[src/rtl/spypath_chain_tester_if.sv]
// spypath_chain_tester_if: control/status bundle for spypath_chain_tester; SPYPATH_FIRST_FAIL_EN adds first_fail/any_fail.
interface spypath_chain_tester_if #(
  parameter int TAP_W = 6,
  parameter int CNT_W = 16
);
  logic start;
  logic busy;
  logic done;
  logic [TAP_W-1:0] tap_sel;
  logic [CNT_W-1:0] num_trials;
  logic [CNT_W-1:0] err_count;
  logic [CNT_W-1:0] trial_count;
`ifdef SPYPATH_FIRST_FAIL_EN
  logic any_fail;
  logic [CNT_W-1:0] first_fail;
  modport master (
    output start, tap_sel, num_trials,
    input  busy, done, err_count, trial_count, any_fail, first_fail
  );
  modport slave (
    input  start, tap_sel, num_trials,
    output busy, done, err_count, trial_count, any_fail, first_fail
  );
`else
  modport master (
    output start, tap_sel, num_trials,
    input  busy, done, err_count, trial_count
  );
  modport slave (
    input  start, tap_sel, num_trials,
    output busy, done, err_count, trial_count
  );
`endif
endinterface

[src/rtl/spypath_chain_tester.sv]
// spypath_chain_tester: launches transitions down a spypath_3_1 chain and counts late-arriving tap samples.
// Optional SPYPATH_FIRST_FAIL_EN reports the first failing trial (first_fail/any_fail).
module spypath_3_1 (
  input  logic a,
  input  logic s0,
  input  logic s1,
  input  logic s2,
  input  logic s3,
  output logic y
);
  assign y = ((a | s0 | s1) & s2) | s3;
endmodule

module spypath_chain_tester #(
  parameter int N_STAGES      = 10,
  parameter int TAP_W         = 6,
  parameter int CNT_W         = 16,
  parameter int SETTLE_CYCLES = 8
) (
  input logic clk,
  input logic rst,
  spypath_chain_tester_if.slave bus
);
  localparam int SW = $clog2(SETTLE_CYCLES + 1);
  typedef enum logic [2:0] {IDLE, LAUNCH, CAPTURE, SETTLE, COMPARE, FINISH} stateT;
  stateT state, stateNext;
  logic launchQ, captureQ, tapVal, busyQ, doneQ;
  logic accept, mismatch, lastTrial;
  logic [TAP_W-1:0] tapQ;
  logic [CNT_W-1:0] numQ, errCnt, trialCnt;
  logic [SW-1:0] settleCnt;
  logic [N_STAGES-1:0] chainOut;
  for (genvar k = 0; k < N_STAGES; k++) begin : g_stage
    (* keep *) logic stageIn;
    (* keep *) logic stageOut;
    if (k == 0) begin : g_head
      assign stageIn = launchQ;
    end else begin : g_link
      assign stageIn = g_stage[k-1].stageOut;
    end
    spypath_3_1 u_cell (.a(stageIn), .s0(1'b0), .s1(1'b0), .s2(1'b1), .s3(1'b0), .y(stageOut));
    assign chainOut[k] = stageOut;
  end
  // Out-of-range taps fall through to the last stage.
  always_comb begin
    tapVal = chainOut[N_STAGES-1];
    for (int i = 0; i < N_STAGES - 1; i++) tapVal = (tapQ == TAP_W'(i)) ? chainOut[i] : tapVal;
  end
  assign accept    = state == IDLE && bus.start;
  assign mismatch  = tapVal != captureQ;
  assign lastTrial = trialCnt + 1'b1 == numQ;
  always_ff @(posedge clk) begin
    if (rst) state <= IDLE;
    else state <= stateNext;
  end
  always_comb begin
    stateNext = state;
    case (state)
      IDLE:    stateNext = bus.start ? (bus.num_trials == '0 ? FINISH : LAUNCH) : IDLE;
      LAUNCH:  stateNext = CAPTURE;
      CAPTURE: stateNext = SETTLE;
      SETTLE:  stateNext = settleCnt == '0 ? COMPARE : SETTLE;
      COMPARE: stateNext = lastTrial ? FINISH : LAUNCH;
      FINISH:  stateNext = IDLE;
      default: stateNext = IDLE;
    endcase
  end
  always_ff @(posedge clk) begin
    if (rst) begin
      launchQ   <= 1'b0;
      captureQ  <= 1'b0;
      busyQ     <= 1'b0;
      doneQ     <= 1'b0;
      tapQ      <= '0;
      numQ      <= '0;
      errCnt    <= '0;
      trialCnt  <= '0;
      settleCnt <= '0;
    end else begin
      doneQ <= state == FINISH;
      if (accept) begin
        tapQ     <= bus.tap_sel;
        numQ     <= bus.num_trials;
        errCnt   <= '0;
        trialCnt <= '0;
        busyQ    <= 1'b1;
      end
      if (state == FINISH) busyQ <= 1'b0;
      if (state == LAUNCH) launchQ <= ~launchQ;
      // Timing-critical sample, one clock after the launch edge.
      if (state == CAPTURE) begin
        captureQ  <= tapVal;
        settleCnt <= SW'(SETTLE_CYCLES - 1);
      end
      if (state == SETTLE && settleCnt != '0) settleCnt <= settleCnt - 1'b1;
      if (state == COMPARE) begin
        trialCnt <= trialCnt + 1'b1;
        if (mismatch && errCnt != '1) errCnt <= errCnt + 1'b1;
      end
    end
  end
  assign bus.busy        = busyQ;
  assign bus.done        = doneQ;
  assign bus.err_count   = errCnt;
  assign bus.trial_count = trialCnt;
`ifdef SPYPATH_FIRST_FAIL_EN
  logic anyFailQ;
  logic [CNT_W-1:0] firstFailQ;
  always_ff @(posedge clk) begin
    if (rst || accept) begin
      anyFailQ   <= 1'b0;
      firstFailQ <= '1;
    end else if (state == COMPARE && mismatch && !anyFailQ) begin
      anyFailQ   <= 1'b1;
      firstFailQ <= trialCnt;
    end
  end
  assign bus.any_fail   = anyFailQ;
  assign bus.first_fail = firstFailQ;
`endif
endmodule

[src/flat_wrapper.sv]
// flat-port wrapper written by rule: the top's interface ports become plain ports
module spypath_chain_tester_flat 
#(
  parameter int N_STAGES      = 10,
  parameter int TAP_W         = 6,
  parameter int CNT_W         = 16,
  parameter int SETTLE_CYCLES = 8
)
  (clk, rst, bus_start, bus_tap_sel, bus_num_trials, bus_busy, bus_done, bus_err_count, bus_trial_count);
  spypath_chain_tester_if #(.TAP_W(TAP_W), .CNT_W(CNT_W)) bus_i ();
  input logic clk;
  input logic rst;
  input wire logic [$bits(bus_i.start)-1:0] bus_start;
  input wire logic [$bits(bus_i.tap_sel)-1:0] bus_tap_sel;
  input wire logic [$bits(bus_i.num_trials)-1:0] bus_num_trials;
  output wire logic [$bits(bus_i.busy)-1:0] bus_busy;
  output wire logic [$bits(bus_i.done)-1:0] bus_done;
  output wire logic [$bits(bus_i.err_count)-1:0] bus_err_count;
  output wire logic [$bits(bus_i.trial_count)-1:0] bus_trial_count;
  assign bus_i.start = bus_start;
  assign bus_i.tap_sel = bus_tap_sel;
  assign bus_i.num_trials = bus_num_trials;
  assign bus_busy = bus_i.busy;
  assign bus_done = bus_i.done;
  assign bus_err_count = bus_i.err_count;
  assign bus_trial_count = bus_i.trial_count;
  spypath_chain_tester #(.N_STAGES(N_STAGES), .TAP_W(TAP_W), .CNT_W(CNT_W), .SETTLE_CYCLES(SETTLE_CYCLES)) u_core (.clk(clk), .rst(rst), .bus(bus_i));
endmodule
[config.mk]
export PLATFORM = asap7
export DESIGN_NAME = spypath_chain_tester_flat
export DESIGN_NICKNAME = d
export VERILOG_FILES = /design/src/rtl/spypath_chain_tester_if.sv /design/src/rtl/spypath_chain_tester.sv /design/src/flat_wrapper.sv
export SDC_FILE = /design/constraint.sdc
export NUM_CORES = 1
export LEC_CHECK = 0
export BUFFER_PORTS_ARGS = -buffer_cell BUFx2_ASAP7_75t_R
export CORE_ASPECT_RATIO = 1.5
export CORE_MARGIN = 2
export CORE_UTILIZATION = 62
export CORNER = WC
export DETAILED_ROUTE_END_ITERATION = 12
export PLACE_DENSITY = 0.88
export SYNTH_ARGS = -nofsm -noshare
export SYNTH_HDL_FRONTEND = slang
export SYNTH_SLANG_ARGS = --single-unit
[constraint.sdc]
# times in ps, capacitances in fF
create_clock -name clk -period 1570 [get_ports clk]
set_input_delay 78.5 -clock clk [delete_from_list [all_inputs] [get_ports clk]]
set_output_delay 78.5 -clock clk [all_outputs]
set_load 1 [all_outputs]
## After elaboration in Yosys (flattened, before gate mapping)

Index checks and enable logic that the tools add are counted.

- Bits in registers: 59
- Input bits: 25
- Output and inout port bits: 34
- Word-level logic and storage cells: 43

- $add $sub $neg: 3
- Eq/ne operators: 8
- Mux-type cells: 12
- Bitwise logic cells: 1
- Reductions and logical operators: 10

Operator list:

| kind | number |
|---|---|
| 2-to-1 mux 16 bit | 5 |
| adder 16 x 1 -> 16 bit, second input constant | 2 |
| equality test 16 bit | 1 |
| zero test 16 bit | 1 |
| inequality test 16 bit, second input constant | 1 |
| case mux 3 bit (5 select lines) | 1 |
| 2-to-1 mux 3 bit | 4 |
| 2-to-1 mux 4 bit | 2 |
| equality test 3 x 2 -> 1 bit, second input constant | 2 |
| equality test 3 bit, second input constant | 2 |
| zero test 4 bit | 1 |
| nonzero test 2 bit | 2 |
| nonzero test 4 bit | 1 |
| subtractor 4 x 1 -> 4 bit, second input constant | 1 |
| equality test 3 x 1 -> 1 bit, second input constant | 1 |
| logical AND 1 bit | 3 |
| zero test 3 bit | 1 |
| OR reduction 2 bit | 1 |
| inequality test 1 bit | 1 |
| NOT 1 bit | 1 |

## Longest topological paths before layout

- Depth after elaboration: 5
- Mapped depth: 9
- Gate-level depth less buffers: 6

## By module

Synthesis repeated with hierarchy kept, for this count alone.

- Cells, all modules: 529
- Area total of the unflattened synthesis: 63.292 um2

By module, submodules not included:

| module | instances | cells each | area each (um2) | seq. area each (um2) |
|---|---|---|---|---|
| spypath_chain_tester | 1 | 509 | 61.396 | 18.954 |
| spypath_3_1 | 10 | 2 | 0.190 | 0.000 |

## Worst setup path after synthesis

OpenSTA, ideal clock, no wires.

- Path type: register to register
- From: register u_core.trialCnt[1] (netlist: u_core.bus.trial_count[1])
- To: register u_core.state[2]
- Setup time: 28.6 ps
- Data arrival time: 485.8 ps
- Required time: 1541.4 ps
- Setup slack: 1055.6 ps
- Stages on the path, launching flop included: 9
- Path buffers: 2
- Period minus slack after synthesis: 514.4 ps
- Path through: DFFHQNx1 OR5x1 BUFx6f OR4x1 BUFx6f OR3x1 XNOR2x1 AND5x1 AO31x2

- Longest elaborated chain between the ends: 4

Ends and longest elaborated chain:

| element | line | source |
|---|---|---|
| from (decl) | spypath_chain_tester.sv:30 | `logic [CNT_W-1:0] numQ, errCnt, trialCnt;` |
| from (signal assigned) | spypath_chain_tester.sv:97 | `trialCnt <= trialCnt + 1'b1;` |
| adder 16 x 1 -> 16 bit | spypath_chain_tester.sv:51 | `assign lastTrial = trialCnt + 1'b1 == numQ;` |
| equality test 16 bit | spypath_chain_tester.sv:51 |  |
| 2-to-1 mux 3 bit | spypath_chain_tester.sv:63 | `COMPARE: stateNext = lastTrial ? FINISH : LAUNCH;` |
| case mux 3 bit (5 select lines) | spypath_chain_tester.sv:58 | `case (state)` |
| to (signal assigned) | spypath_chain_tester.sv:54 | `else state <= stateNext;` |
| to (decl) | spypath_chain_tester.sv:26 | `stateT state, stateNext;` |

Every way passes these cells.
A chain may end at the register's enable or synchronous reset.

## Worst setup path in the final report

Same ends and word-level chain as after synthesis.

==> results.sh <==
export IMPL_numCtsBuffers=9
export IMPL_fin_crit_ps=569
export IMPL_grt_max_degree=27
export IMPL_cp_end_kind="flip-flop"
export IMPL_internal_power_uw=61.4
export IMPL_overflow=0
export IMPL_max_slew_margin=0.415
export IMPL_criticalPathCategory="reg -> reg"
export IMPL_initial_core_util=0.636
export IMPL_dp_cells=500
export IMPL_dr_total_vias=3487
export IMPL_port_buffers=52
export IMPL_post_place_ws_ps=1007
export IMPL_switching_share=0.252
export IMPL_htree_levels=3
export IMPL_fill_cells=419
export IMPL_final_util=0.699
export IMPL_leakagePower_nw=700
export IMPL_drv_slew=0
export IMPL_cts_tree="built"
export IMPL_drt_iter0_markers=58
export IMPL_die_h_um=15.0
export IMPL_hold_path_class="in -> reg"
export IMPL_syn_cell_area_um2=49.7
export IMPL_cap_violations=0
export IMPL_drt_first_pass_iters=4
export IMPL_pwr_share_comb=0.186
export IMPL_core_area_um2=78.1
export IMPL_drt_total_wl_um=963
export IMPL_grt_total_usage=0.0712
export IMPL_drc=0
export IMPL_regArea_um2=17.2
export IMPL_place_congestion=0.603
export IMPL_fin_crit_sh=0.362
export IMPL_p_seq_frac=0.484
export IMPL_wl_m3_um=511
export IMPL_antenna_left=0
export IMPL_ff2ff_setup_slack_ps=1001
export IMPL_area_growth_pct=9.89
export IMPL_wl_m4_um=82
export IMPL_cp_start_kind="flip-flop"
export IMPL_fmax_ghz=1.76
export IMPL_status="finished clean"
export IMPL_cp_data_required_time_ps=1640
export IMPL_vdd_drop_max_v=0.000504
export IMPL_grt_pass1_wl_mm=1.56
export IMPL_power_uw=83.0
export IMPL_hold_violations=0
export IMPL_reg2reg_to="u_core.state[2]"
export IMPL_fin_area_um2=54.6
export IMPL_avgSynthCellArea_um2=0.123
export IMPL_hold_slack_ps=39.3
export IMPL_wl_per_cell_um=1.87
export IMPL_placed_area_um2=52.8
export IMPL_fin_ws_ps=1001
export IMPL_nets=456
export IMPL_syn_num_nets=430
export IMPL_hold_buffers=0
export IMPL_clockBufferDepth=2
export IMPL_io_pins=59
export IMPL_crit_path_max_fanout=10
export IMPL_die_area_um2=169
export IMPL_rsz0062_at_grt="false"
export IMPL_syn_inst=405
export IMPL_yosys_warnings=1
export IMPL_setup_viol=0
export IMPL_cts_resized=0
export IMPL_antennaDiodeCount=0
export IMPL_hpwl_um=741
export IMPL_setup_tns_final_ps=0
export IMPL_worstPathArrival_ps=639
export IMPL_drive_gt1_frac=0.375
export IMPL_r2r_start="u_core.bus.trial_count[1]"
export IMPL_grt_pass1_vias=3392
export IMPL_ctsRootBufferMaster="BUFx4"
export IMPL_multi_input_area_um2=27.4
export IMPL_m2Wirelength_um=321
export IMPL_cts_sinks=59
export IMPL_tightest_slew_ps=187
export IMPL_fin_cells=515
export IMPL_p_sw_uw=20.9
export IMPL_crit_start="u_core.bus.trial_count[1]"
export IMPL_routed_via_density=6.77
export IMPL_r2r_cells=6
export IMPL_clkPwrFrac=0.330
export IMPL_cts_setup_buffers=0
export IMPL_powerDensity_mw_per_mm2=1520
export IMPL_rows=40
export IMPL_skew_ps=5.31
export IMPL_die_w_um=11.3
export IMPL_worstSetupEndpoint="u_core.state[2]"
export IMPL_clk_latency_ps=88
export IMPL_clkSlewWorstSetupHoldPaths_ps=30
-- cells in the final DEF (no fill, tap or decap), types with 6 or more instances in the layout --
cell type and n:
OA21x2 14, OR3x1 18, BUFx2 55, OAI21x1 6, AND3x1 24, INVx1 46, DFFHQNx1 59, OR2x2 12
NOR2x1 11, BUFx4 9, NAND2x1 31, AND2x2 17, XNOR2x2 18, OA211x2 18, OR4x1 10, AO21x1 31
AOI21x1 17
-- power by group through the flow --
stage | Sequential [mW] | Combinational, mW | Clock [mW]
floorplan | 0.0407 | 0.0153 | 0
global placement | 0.0414 | 0.0152 | 0
detailed placement | 0.0415 | 0.0154 | 0
CTS | 0.0402 | 0.0154 | 0.0277
global route | 0.0403 | 0.0162 | 0.0288
finish | 0.0402 | 0.0155 | 0.0274
-- cell type report --
| class | count | share of cell area |
|---|---|---|
| sequential | 59 | 0.315 |
| clock buffer | 15 | 0.0321 |
| inverter | 46 | 0.0369 |
| timing repair buffer | 54 | 0.0721 |
| multi-input combinational | 261 | 0.501 |
| tap | 80 | 0.0427 |
-- flip-flops by register name, indices dropped and copies added, names as in the netlist --
register                count
u_core.g_stage.stageIn      1
u_core.state                3
u_core.settleCnt            4
u_core.bus.err_count       16
u_core.bus.trial_count     16
u_core.captureQ             1
u_core.numQ                16
u_core.bus.busy             1
u_core.bus.done             1
-- layer usage --
layer  up-vias  part of all wire  track usage
M1        1408                 -            -
M2        1842              0.33        0.130
M3         193              0.53        0.154
M4          44             0.085       0.0311
M5           0             0.050       0.0313
M6           0                 0            0
M7           -                 0            0
-- critical path: stages (launching register included) --
cell      delay, ps
DFFHQNx1        115
OR5x1           124
OR4x1           108
OR3x1            73
XNOR2x1          24
AND5x1           67
AO31x2           36
-- how the worst min path moves through the flow --
| stage | from | endpoint | slack (ps) | cells after the start |
|---|---|---|---|---|
| floorplan | u_core.bus.err_count[15] | u_core.bus.err_count[15] | 81 | 1 |
| global placement | u_core.bus.err_count[15] | u_core.bus.err_count[15] | 84 | 1 |
| detailed placement | u_core.bus.err_count[15] | u_core.bus.err_count[15] | 85 | 1 |
| CTS | bus_num_trials[2] | u_core.numQ[2] | 37 | 2 |
| global route | bus_num_trials[15] | u_core.numQ[15] | 33 | 2 |
| finish | bus_num_trials[2] | u_core.numQ[2] | 39 | 2 |
No activity file was read; power rests on OpenSTA's default activity.
